`config.mk`:
```
export PLATFORM = asap7
export DESIGN_NAME = key_led_sched
export DESIGN_NICKNAME = d
export VERILOG_FILES = /design/src/rtl/key_led_sched.sv
export SDC_FILE = /design/constraint.sdc
export NUM_CORES = 1
export LEC_CHECK = 0
export ABC_CLOCK_PERIOD_IN_PS = 400
export BUFFER_PORTS_ARGS = -buffer_cell BUFx4_ASAP7_75t_R
export CELL_PAD_IN_SITES_DETAIL_PLACEMENT = 1
export CELL_PAD_IN_SITES_GLOBAL_PLACEMENT = 2
export CORE_UTILIZATION = 48
export CORNER = BC
export DETAILED_ROUTE_END_ITERATION = 7
export HOLD_SLACK_MARGIN = 5.0
export MAX_ROUTING_LAYER = M5
export PLACE_DENSITY_LB_ADDON = 0.25
export RECOVER_POWER = 25
export SLEW_MARGIN = 20
export SYNTH_ARGS = -nofsm -noshare
export SYNTH_HDL_FRONTEND = slang
export SYNTH_SLANG_ARGS = --single-unit
export TNS_END_PERCENT = 10
```
`constraint.sdc`:
```
# times in ps, capacitances in fF
create_clock -name sys_clk -period 400 [get_ports sys_clk]
set_input_delay 120 -clock sys_clk [delete_from_list [all_inputs] [get_ports sys_clk]]
set_output_delay 120 -clock sys_clk [all_outputs]
set_load 1 [all_outputs]
```
`src/rtl/key_led_sched.sv`:
```
// key_led_sched: debounced, latched-mode pattern sequencer owning the 4-LED bank.
// Optional macro KEY_LED_SCHED_PAUSE_EN adds a synchronous 'pause' input that freezes step and timer.
//
// state   | meaning
// IDLE    | LEDs off, step timer held at 0
// RUN_L   | single LED walking toward led[3]
// RUN_R   | single LED walking toward led[0]
// BLINK   | all LEDs on for even steps, off for odd steps
// ALL_ON  | all LEDs on, step timer held at 0
module key_led_sched #(
   parameter logic [19:0] DEB_CNT  = 20'd1_000_000,
   parameter logic [23:0] STEP_CNT = 24'd10_000_000
) (
   input  logic       sys_clk,
   input  logic       sys_rst_n,
   input  logic [3:0] key,
`ifdef KEY_LED_SCHED_PAUSE_EN
   input  logic       pause,
`endif
   output logic [3:0] led,
   output logic [2:0] mode,
   output logic [3:0] key_evt
);

   localparam logic [2:0] IDLE   = 3'd0;
   localparam logic [2:0] RUN_L  = 3'd1;
   localparam logic [2:0] RUN_R  = 3'd2;
   localparam logic [2:0] BLINK  = 3'd3;
   localparam logic [2:0] ALL_ON = 3'd4;

   logic [3:0]  key_s1;
   logic [3:0]  key_s2;
   logic [3:0]  key_deb;
   logic [19:0] deb_cnt [4];
   logic [3:0]  deb_hit;
   logic [3:0]  deb_fall;
   logic        win_vld;
   logic [2:0]  win_mode;
   logic [2:0]  mode_nxt;
   logic [1:0]  step;
   logic [23:0] step_tmr;
   logic [3:0]  led_nxt;
   logic        run;
   logic        hold;

`ifdef KEY_LED_SCHED_PAUSE_EN
   assign hold = pause;
`else
   assign hold = 1'b0;
`endif

   always_ff @(posedge sys_clk or negedge sys_rst_n) begin
      if (!sys_rst_n) begin
         key_s1 <= 4'hF;
         key_s2 <= 4'hF;
      end else begin
         key_s1 <= key;
         key_s2 <= key_s1;
      end
   end

   // A bit is accepted on the cycle its counter has seen DEB_CNT consecutive differing samples.
   always_comb begin
      deb_hit = '0;
      for (int i = 0; i < 4; i++) begin
         deb_hit[i] = (key_s2[i] != key_deb[i]) && (deb_cnt[i] == DEB_CNT - 20'd1);
      end
      deb_fall = deb_hit & ~key_s2;
   end

   always_ff @(posedge sys_clk or negedge sys_rst_n) begin
      if (!sys_rst_n) begin
         key_deb <= 4'hF;
         key_evt <= '0;
         for (int i = 0; i < 4; i++) deb_cnt[i] <= '0;
      end else begin
         key_evt <= deb_fall;
         for (int i = 0; i < 4; i++) begin
            if (key_s2[i] == key_deb[i]) begin
               deb_cnt[i] <= '0;
            end else if (deb_hit[i]) begin
               deb_cnt[i] <= '0;
               key_deb[i] <= key_s2[i];
            end else begin
               deb_cnt[i] <= deb_cnt[i] + 20'd1;
            end
         end
      end
   end

   // Lowest-index press wins; the rest of a simultaneous group is dropped.
   always_comb begin
      win_vld  = |key_evt;
      win_mode = IDLE;
      if      (key_evt[0]) win_mode = RUN_L;
      else if (key_evt[1]) win_mode = RUN_R;
      else if (key_evt[2]) win_mode = BLINK;
      else if (key_evt[3]) win_mode = ALL_ON;
   end

   always_ff @(posedge sys_clk or negedge sys_rst_n) begin
      if (!sys_rst_n) mode <= IDLE;
      else            mode <= mode_nxt;
   end

   always_comb begin
      mode_nxt = mode;
      if (win_vld) begin
         mode_nxt = (win_mode == mode) ? IDLE : win_mode;
      end else if (mode > ALL_ON) begin
         mode_nxt = IDLE;
      end
   end

   assign run = (mode == RUN_L) || (mode == RUN_R) || (mode == BLINK);

   // A press takes priority over a coinciding step wrap.
   always_ff @(posedge sys_clk or negedge sys_rst_n) begin
      if (!sys_rst_n) begin
         step     <= '0;
         step_tmr <= '0;
      end else if (win_vld || !run) begin
         step     <= '0;
         step_tmr <= '0;
      end else if (!hold) begin
         if (step_tmr == STEP_CNT - 24'd1) begin
            step_tmr <= '0;
            step     <= step + 2'd1;
         end else begin
            step_tmr <= step_tmr + 24'd1;
         end
      end
   end

   always_comb begin
      led_nxt = 4'b0000;
      case (mode)
         RUN_L:   led_nxt = 4'b0001 << step;
         RUN_R:   led_nxt = 4'b1000 >> step;
         BLINK:   led_nxt = step[0] ? 4'b0000 : 4'b1111;
         ALL_ON:  led_nxt = 4'b1111;
         default: led_nxt = 4'b0000;
      endcase
   end

   always_ff @(posedge sys_clk or negedge sys_rst_n) begin
      if (!sys_rst_n) led <= 4'b0000;
      else            led <= led_nxt;
   end

endmodule

```
==> flow_summary.toml, run 1 <==
[outcome]
status = "completed"

[placement]
io_buffers = 16
gp_congestion = 0.6098
hpwlAfterDp_mm = 1.088

[floorplan]
io_pins = 17
die_x_um = 15.79
core_area_sq_um = 185.2
initial_core_util_pct = 49.30
die_h_um = 15.79
die_area_sq_um = 249.3
rows = 50

[critical_path]
crit_cells = 2
r2r-end = "step_tmr[19]"
rr_worst_depth = 5
required_ps = 280
startpoint_type = "flip-flop"
path_class = "reg2out"
crit_path_max_incr_delay_ps = 59
end_kind = "output pin"
cp_top_family = "flip-flops"
crit_start = "mode[1]"
rrSetupSlack_ps = 132
cp_max_fo = 7
r2r-start = "step_tmr[0]"
critPathBufInv = 2
arrival_ps = 175
path_cells = "INVx1, BUFx4"
crit_slowest_cell = "DFFASRHQNx1"

[sta]
relSlewSlack_pct = 10.90
rsz0062_at_grt = "no"
drv_slew = 0
fin_crit_ps = 294.8
tightest_slew_ps = 285.1
skew_ps = 5.280
fmaxAchievable_mhz = 3392
setup_viol = 0
post-route-period-util_pct = 73.69
fin_hold_ws_ps = 28.58
setup_tns_ps = 0
hold_viol = 0

[final_layout]
diodes = 0
fin_nets = 740
fin_util_pct = 57.20
nFillCells = 1252
syn2layout_area_growth_pct = 16.02
drive_gt1_share_pct = 19.14

[clock_tree]
ctsHoldBuffers = 0
cts_tree = "done"
postCtsSetupBuffers = 0
cts_buffers = 17
htreeDepth = 4
clk_pin_slew_ps = 12
ctsResizeCount = 0
root_buffer = "BUFx4"
clockBufferDepth = 2
clkSinkCount = 129
clk-insertion-delay-late_ps = 64

[global_route]
grt_max_degree = 72
grt_overflow = 0
grt_pass1_vias = 5682
grt_use_total_pct = 10.61
grt_pass1_wl_mm = 2.660

[logic_synthesis]
synthDominantCellAreaShare_pct = 53.57
synth_fa_ha_area_share_pct = 0
yosysWarnings = 1
synth_comb_area_leader = "simple AND/OR/NAND/NOR gates"
synthSimpleGateAreaFrac_pct = 31.29
synthXorXnorAreaFrac_pct = 4.249
ys_seq_area_share_pct = 53.57
synth_compound_area_share_pct = 7.379
synth_top_area_cell = "DFFASRHQNx1"
synth_area_sq_um = 91.29
ys_top_cells_by_area = "DFFASRHQNx1, AND3x1, NAND2x1"
netlist_instances = 586
ys_ff_latch = 129
syn-mean-instance-area_sq_um = 0.1558
synthDistinctLibCells = 27

[power]
ir_drop_mv = 2.952
pwr-share-comb_pct = 4.6
p_total_w = 0.0008926
power_switching_w = 0.0002448
clkPwrFrac_pct = 63.1
p_per_area_mw_per_mm2 = 8428
p_sw_share_pct = 27.43
leakagePower_nw = 47.96
seqPwrFrac_pct = 32.3
power.internal_w = 0.0006478

[drt]
wl_per_cell_um = 1.836
vias_per_cell = 6.830
dr_total_vias = 5785
drc = 0
firstDrtPassIters = 2
wl_mm = 1.555
drt_iter0_markers = 175
postRouteAntennaNets = 0

[flow_run]
maxCapViolations = 0

[hold_path]
min_path_cells = 1
hold_class = "reg2reg"
min_to = "key_s2[2]"
hold_start = "key_s1[2]"
==> placed cells by master (no fill, tap or decap), types with 11 or more instances in the layout <==
cell	instances
OA211x2	12
NOR2x1	14
AND4x1	12
XOR2x2	20
BUFx10	16
TIEHIx1	129
AND2x2	28
INVx1	41
OAI21x1	27
NAND2x1	63
AO21x1	11
OR4x1	29
BUFx4	16
OR2x2	23
OR3x1	41
AND3x1	83
DFFASRHQNx1	129
==> kinds of logic after synthesis <==
| family | after synthesis |
|---|---|
| other | 1 |
| and+or+nand+nor | 312 |
| buffers and inverters | 59 |
| AOI/OAI and AO/OA | 61 |
| DFF | 129 |
| xor gates and xnor gates | 24 |
==> per-stage QoR <==
step           cells  area [sq um]  worst slack (ps)
2_1_floorplan    714         96.88             156.8
3_3_place_gp     815         100.3             140.5
3_5_place_dp     815         100.3             136.2
4_1_cts          847         105.9             104.2
5_1_grt          847         105.9             97.69
6_report         847         105.9             105.2
==> registers in the layout, indices dropped and copies added, names as in the netlist <==
register,count
deb_cnt,80
key_deb,4
key_evt,4
key_s1,4
key_s2,4
led,4
mode,3
step,2
step_tmr,24
==> worst max path at each step <==
stage / to / slack [ps]
floorplan: deb_cnt[78] / 157
global placement: step_tmr[19] / 140
detailed placement: step_tmr[19] / 136
CTS: mode[1] / 104
global route: mode[1] / 98
finish: mode[1] / 105
==> cell type report <==
type                       count  area, sq um  area share, %
clock buffer                  24        4.884          4.612
clock inverter                 8       0.7290         0.6883
inverter                      41        1.793          1.693
multi-input combinational    397        39.18          36.99
sequential                   129        48.90          46.17
tap                          100        2.916          2.753
tie                          129        5.642          5.328
timing repair buffer          19        1.866          1.762
==> power by group through the flow <==
stage          sequential, W  combinational [W]  clock [W]
6_report            0.000288          0.0000411   0.000563
5_1_grt             0.000289          0.0000443   0.000586
4_1_cts             0.000289          0.0000407   0.000570
3_5_place_dp        0.000295          0.0000406          0
3_3_place_gp        0.000294          0.0000401          0
2_1_floorplan       0.000294          0.0000270          0
==> cell usage after synthesis <==
| master | count |
|---|---|
| DFFASRHQNx1 | 129 |
| OR2x2 | 23 |
| NOR2x1 | 14 |
| OR3x1 | 41 |
| BUFx3 | 4 |
| AO21x1 | 11 |
| XNOR2x1 | 2 |
| AND2x2 | 28 |
| XOR2x2 | 20 |
| AOI21x1 | 3 |
| OA21x2 | 6 |
| OR5x1 | 10 |
| AND5x1 | 6 |
| OAI22x1 | 1 |
| TIEHIx1 | 1 |
| AO32x1 | 1 |
| XNOR2x2 | 2 |
| AND2x4 | 1 |
| BUFx2 | 14 |
| NOR3x1 | 2 |
| OAI21x1 | 27 |
| OA211x2 | 12 |
| AND4x1 | 12 |
| AND3x1 | 83 |
| INVx1 | 41 |
| NAND2x1 | 63 |
| OR4x1 | 29 |
==> layer usage <==
metal  GRT usage, %  vias up  wire length, um
M6                -        0                0
M5            2.297        0               28
M1                -     2206                -
M2            18.15     3370              611
M3            17.38      181              837
M4            1.876       28               77
M7                -        -                0
Note: power is estimated with default switching activity, not from simulation.
==> run 2, diff against run 1 <==
Settings changed: ABC_CLOCK_PERIOD_IN_PS 400 to 290, CORE_UTILIZATION 48 to 44.
Clock period 400 ps to 290 ps, I/O delays scaled along.
==> run 2 against run 1 <==
- critical path type unchanged
- critical endpoint unchanged
- critical path depth unchanged
- non-clock buffer count increased by 6
- setup slack got worse by 80 ps
- clock power grew 28%
- sequential power grew 38%
- largest power group unchanged
- first-iteration DRC count fell by 6.3%
- flip-flop and latch count stayed put
- clock-buffer cell count is 3 lower
- global-route usage shrank 0.79 points
==> flow_summary.toml, run 2 (same netlist as run 1, synthesis figures left out) <==
[clock_tree]
cts_tree = "done"
clkSinkCount = 129
clk_pin_slew_ps = 11
postCtsSetupBuffers = 0
root_buffer = "BUFx4"
clk-insertion-delay-late_ps = 63
clockBufferDepth = 2
cts_buffers = 17
htreeDepth = 4
ctsResizeCount = 0
ctsHoldBuffers = 0

[critical_path]
end_kind = "output pin"
r2r-end = "deb_cnt[72]"
rr_worst_depth = 6
r2r-start = "deb_cnt[60]"
rrSetupSlack_ps = 40
required_ps = 203
cp_max_fo = 7
startpoint_type = "flip-flop"
arrival_ps = 178
path_class = "reg2out"
crit_start = "mode[1]"
critPathCapture = "mode[1]"

[floorplan]
initial_core_util_pct = 44.41
die_h_um = 16.40
die_x_um = 16.40
io_pins = 17
die_area_sq_um = 269.1
core_area_sq_um = 205.5
rows = 53

[power]
p_per_area_mw_per_mm2 = 11060
ir_drop_mv = 3.758
leakagePower_nw = 48.07

[sta]
tightest_slew_ps = 141.9
hold_viol = 0
post-route-period-util_pct = 91.21
drv_slew = 0
skew_ps = 5.546
setup_viol = 0
fmaxAchievable_mhz = 3780
layout_setup_ws_ps = 25.48
rsz0062_at_grt = "no"
setup_tns_ps = 0
relSlewSlack_pct = 55.66
fin_crit_ps = 264.5

[flow_run]
maxCapViolations = 0

[drt]
wl_mm = 1.574
vias_per_cell = 6.811
drt_iter0_markers = 164
wl_per_cell_um = 1.832
dr_total_vias = 5851
postRouteAntennaNets = 0
firstDrtPassIters = 4
drc = 0

[final_layout]
fin_nets = 746
drive_gt1_share_pct = 19.79
final_cell_mix = "DFFASRHQNx1, TIEHIx1, AND3x1, NAND2x1"
stdcell_count = 859
largestRegisters = "deb_cnt x80, step_tmr x24"
top_register = "deb_cnt"
largest_reg_flops = 80
diodes = 0
syn2layout_area_growth_pct = 16.21

[global_route]
grt_pass1_wl_mm = 2.663
grt_pass1_vias = 5708
grt_overflow = 0
grt_max_degree = 37
grt_use_total_pct = 9.816

[placement]
dp_worst_setup_slack_ps = 44.24
hpwlAfterDp_mm = 1.134
io_buffers = 16
placedCellCount = 827
gp_congestion = 0.5930

[outcome]
status = "completed"

[hold_path]
hold_class = "in2reg"
run 2: where the power goes:
group / total, W / internal (W) / leakage (nW) / switching [W]
clock: 0.000718 / 0.000424 / 4.65 / 0.000294
combinational: 0.0000572 / 0.0000159 / 30.4 / 0.0000413
sequential: 0.000398 / 0.000389 / 13.1 / 0.00000891
total: 0.00117 / 0.000829 / 48.1 / 0.000344
run 2: routing by layer:
| layer | GRT usage, % | routed length [um] | vias to the layer above | share of wire [%] |
|---|---|---|---|---|
| M1 | - | - | 2217 | - |
| M2 | 17.35 | 636 | 3398 | 40 |
| M3 | 15.64 | 824 | 213 | 52 |
| M4 | 1.934 | 88 | 23 | 5.6 |
| M5 | 1.900 | 24 | 0 | 1.5 |
| M6 | - | 0 | 0 | 0 |
| M7 | - | 0 | - | 0 |
run 2: worst min path at each step:
stage / startpoint / end / slack (ps) / cells past startpoint
final: key[0] / key_s1[0] / 28 / 1
after global routing: key[1] / key_s1[1] / 24 / 1
after CTS: key[0] / key_s1[0] / 27 / 1
after detailed placement: key_s1[0] / key_s2[0] / 31 / 1
after global placement: key_s1[3] / key_s2[3] / 31 / 1
after floorplan: key_s1[0] / key_s2[0] / 31 / 1
run 2: per-stage QoR:
stage | utilization (%) | total power [W] | instance area [sq um] | hold WS, ps
final | 51.61 | 0.001173 | 106.1 | 27.97
after CTS | 51.70 | 0.001183 | 106.3 | 27.22
after detailed placement | 49.21 | 0.0004646 | 101.1 | 31.28
after global routing | 51.61 | 0.001207 | 106.1 | 24.25
after global placement | 49.21 | 0.0004634 | 101.1 | 30.96
after floorplan | - | 0.0004427 | 96.88 | 30.83
run 2: critical path, cell delays in order, from the launching register on:
cell and delay (ps):
DFFASRHQNx1 60, INVx1 29, BUFx4 26
run 2: cell type report:
class	count	area, sq um
tap	106	3.091
multi-input combinational	397	39.18
clock buffer	21	4.184
sequential	129	48.90
clock inverter	11	0.9331
fill	1342	99.46
tie	129	5.642
inverter	41	1.793
timing repair buffer	25	2.362
==> run 3, diff against run 2 <==
Settings changed: ABC_AREA from default to 1.
==> run 3 against run 2 <==
- clock power about the same
- largest cell class is now multi-input gates
- register-to-register slack improved by 21 ps
- total power about the same
- fmax grew 6.7%
- sequential power decreased by 1%
==> flow_summary.toml, run 3 <==
[sta]
tightest_slew_ps = 220.2
skew_ps = 4.666
drv_slew = 0
relSlewSlack_pct = 31.19
rsz0062_at_grt = "no"
fmaxAchievable_mhz = 4035
fin_crit_ps = 247.9
setup_tns_ps = 0
post-route-period-util_pct = 85.47
hold_viol = 0
setup_viol = 0

[drt]
drt_iter0_markers = 116
wl_mm = 1.892
postRouteAntennaNets = 0
dr_total_vias = 6706
drc = 0
m4WireLength_um = 90
wl_m2_um = 760
vias_per_cell = 6.344
wl_m3_mm = 1.019
firstDrtPassIters = 4
wl_per_cell_um = 1.790

[critical_path]
required_ps = 203
crit_slowest_cell = "DFFASRHQNx1"
end_kind = "output pin"
critPathBufInv = 2
rr_worst_depth = 5
startpoint_type = "flip-flop"
arrival_ps = 161
crit_path_max_incr_delay_ps = 58
r2r-end = "step_tmr[17]"
cp_top_family = "flip-flops"
cp_max_fo = 6
r2r-start = "mode[1]"
path_class = "reg2out"
rrSetupSlack_ps = 61
path_cells = "INVx1, BUFx4"

[final_layout]
drive_gt1_share_pct = 16.54
fin_nets = 936
syn2layout_area_growth_pct = 14.39
diodes = 0
largestRegisters = "deb_cnt x80, step_tmr x24"
final_cell_mix = "DFFASRHQNx1, TIEHIx1, NOR2x1, NAND2x1, INVx1"
nFillCells = 1630
top_register = "deb_cnt"
largest_reg_flops = 80
post-route-cell-area_sq_um = 123.3

[logic_synthesis]
yosysWarnings = 1
yosysMostFrequentCell = "DFFASRHQNx1"
syn-mean-instance-area_sq_um = 0.1402
ys_seq_area_share_pct = 45.37
ys_ff_latch = 129
synth_area_sq_um = 107.8
synth_top_area_cell = "DFFASRHQNx1"
async_flop_share_pct = 100.0
ys.flop_type = "DFFASRHQNx1"
synth_compound_area_share_pct = 9.157
synthDominantCellAreaShare_pct = 45.37
synthDistinctLibCells = 29
ys_top_cells_by_area = "DFFASRHQNx1, NOR2x1, NAND2x1"
synthSimpleGateAreaFrac_pct = 37.10
synth_fa_ha_area_share_pct = 0
ys_top_cells_by_count = "DFFASRHQNx1, NOR2x1, NAND2x1"
netlist_instances = 769
synthXorXnorAreaFrac_pct = 3.273
synth_comb_area_leader = "simple AND/OR/NAND/NOR gates"

[power]
leakagePower_nw = 55.61
p_total_w = 0.001174
ir_drop_mv = 4.066
p_per_area_mw_per_mm2 = 9519

[clock_tree]
cts_tree = "done"
ctsHoldBuffers = 0
postCtsSetupBuffers = 0
clk-insertion-delay-late_ps = 63
clkSinkCount = 129
root_buffer = "BUFx4"
ctsResizeCount = 0
htreeDepth = 4
clockBufferDepth = 2
clk_pin_slew_ps = 14
cts_buffers = 17

[floorplan]
die_h_um = 17.65
initial_core_util_pct = 44.88
core_area_sq_um = 240.2
die_area_sq_um = 311.6
io_pins = 17
die_x_um = 17.65
rows = 57

[global_route]
grt_max_degree = 51
grt_overflow = 0
grt_pass1_wl_mm = 3.219
grt_use_total_pct = 10.30
grt_pass1_vias = 6799

[placement]
hpwlAfterDp_mm = 1.435
io_buffers = 16
dpl_cell_area_sq_um = 118.3
gp_congestion = 0.6081

[outcome]
status = "completed"

[hold_path]
hold_start = "key[0]"
hold_class = "in2reg"
min_to = "key_s1[0]"
min_path_cells = 1

[flow_run]
maxCapViolations = 0
run 3: changes by cell type in the layout (fill, tap and decap cells not counted), moves of 9 or more:
cell,before,now
NOR2x1,14,110
OR3x1,41,12
NOR3x1,2,13
INVx1,41,102
NOR2x2,0,11
NAND2x2,0,12
OA211x2,12,1
AOI21x1,3,31
OR5x1,10,1
AND3x1,83,69
AO21x1,11,21
NAND3x1,0,22
NAND2x1,63,106
OR4x1,29,6
run 3: logic make-up (layout without fill, tap and decap cells):
logic type             after synthesis  count (layout)
flip-flops                         129             129
other                                1             129
AO/OA/AOI/OAI                       91              91
XOR/XNOR                            22              22
AND/OR/NAND/NOR                    410             410
buffers and inverters              116             162
run 3: cell type report:
cell class              count  area (sq um)  share of cell area [%]
multi-input cells         523         53.39                   43.30
inverters                 109         4.913                   3.985
flip-flops and latches    129         48.90                   39.66
clock buffers              19         3.835                   3.110
repair buffers             21         2.070                   1.679
tie cells                 129         5.642                   4.576
clock inverters            13         1.225                  0.9933
well taps                 114         3.324                   2.696
run 3: power by group:
group | internal (W) | total, W | switching [W]
registers | 0.000387 | 0.000394 | 0.00000653
logic | 0.0000138 | 0.0000615 | 0.0000476
clock network | 0.000401 | 0.000718 | 0.000317
total | 0.000803 | 0.00117 | 0.000371
run 3: worst reg2reg max path, stage delays in order, from the launching register on:
cell and delay (ps):
DFFASRHQNx1 58, AND2x2 26, NOR2x1 8, AND3x1 45, OAI21x1 55, AOI21x1 23
run 3: per-layer routing:
| metal | vias to the layer above | GRT usage (%) | part of all wire, % |
|---|---|---|---|
| M7 | - | - | 0 |
| M6 | 0 | - | 0 |
| M5 | 0 | 1.476 | 1.1 |
| M4 | 23 | 1.936 | 4.8 |
| M3 | 180 | 17.50 | 54 |
| M2 | 3869 | 17.42 | 40 |
| M1 | 2634 | - | - |
run 3: through the flow:
step	utilization, %	worst slack (ps)	hold slack, ps	instances
floorplan	-	105.1	30.83	897
global placement	49.26	69.43	31.06	1025
detailed placement	49.26	63.64	31.56	1025
CTS	51.36	40.74	25.72	1057
global route	51.34	35.78	24.25	1057
finish	51.34	42.14	26.94	1057
run 3: worst max-delay path by stage:
stage | from | to | slack, ps | cells past startpoint
final | mode[1] | mode[1] | 42 | 2
after global routing | mode[1] | mode[1] | 36 | 2
after CTS | mode[1] | mode[1] | 41 | 2
after detailed placement | mode[1] | step_tmr[17] | 64 | 5
after global placement | mode[1] | step_tmr[17] | 69 | 5
after floorplan | step_tmr[0] | step_tmr[21] | 105 | 7
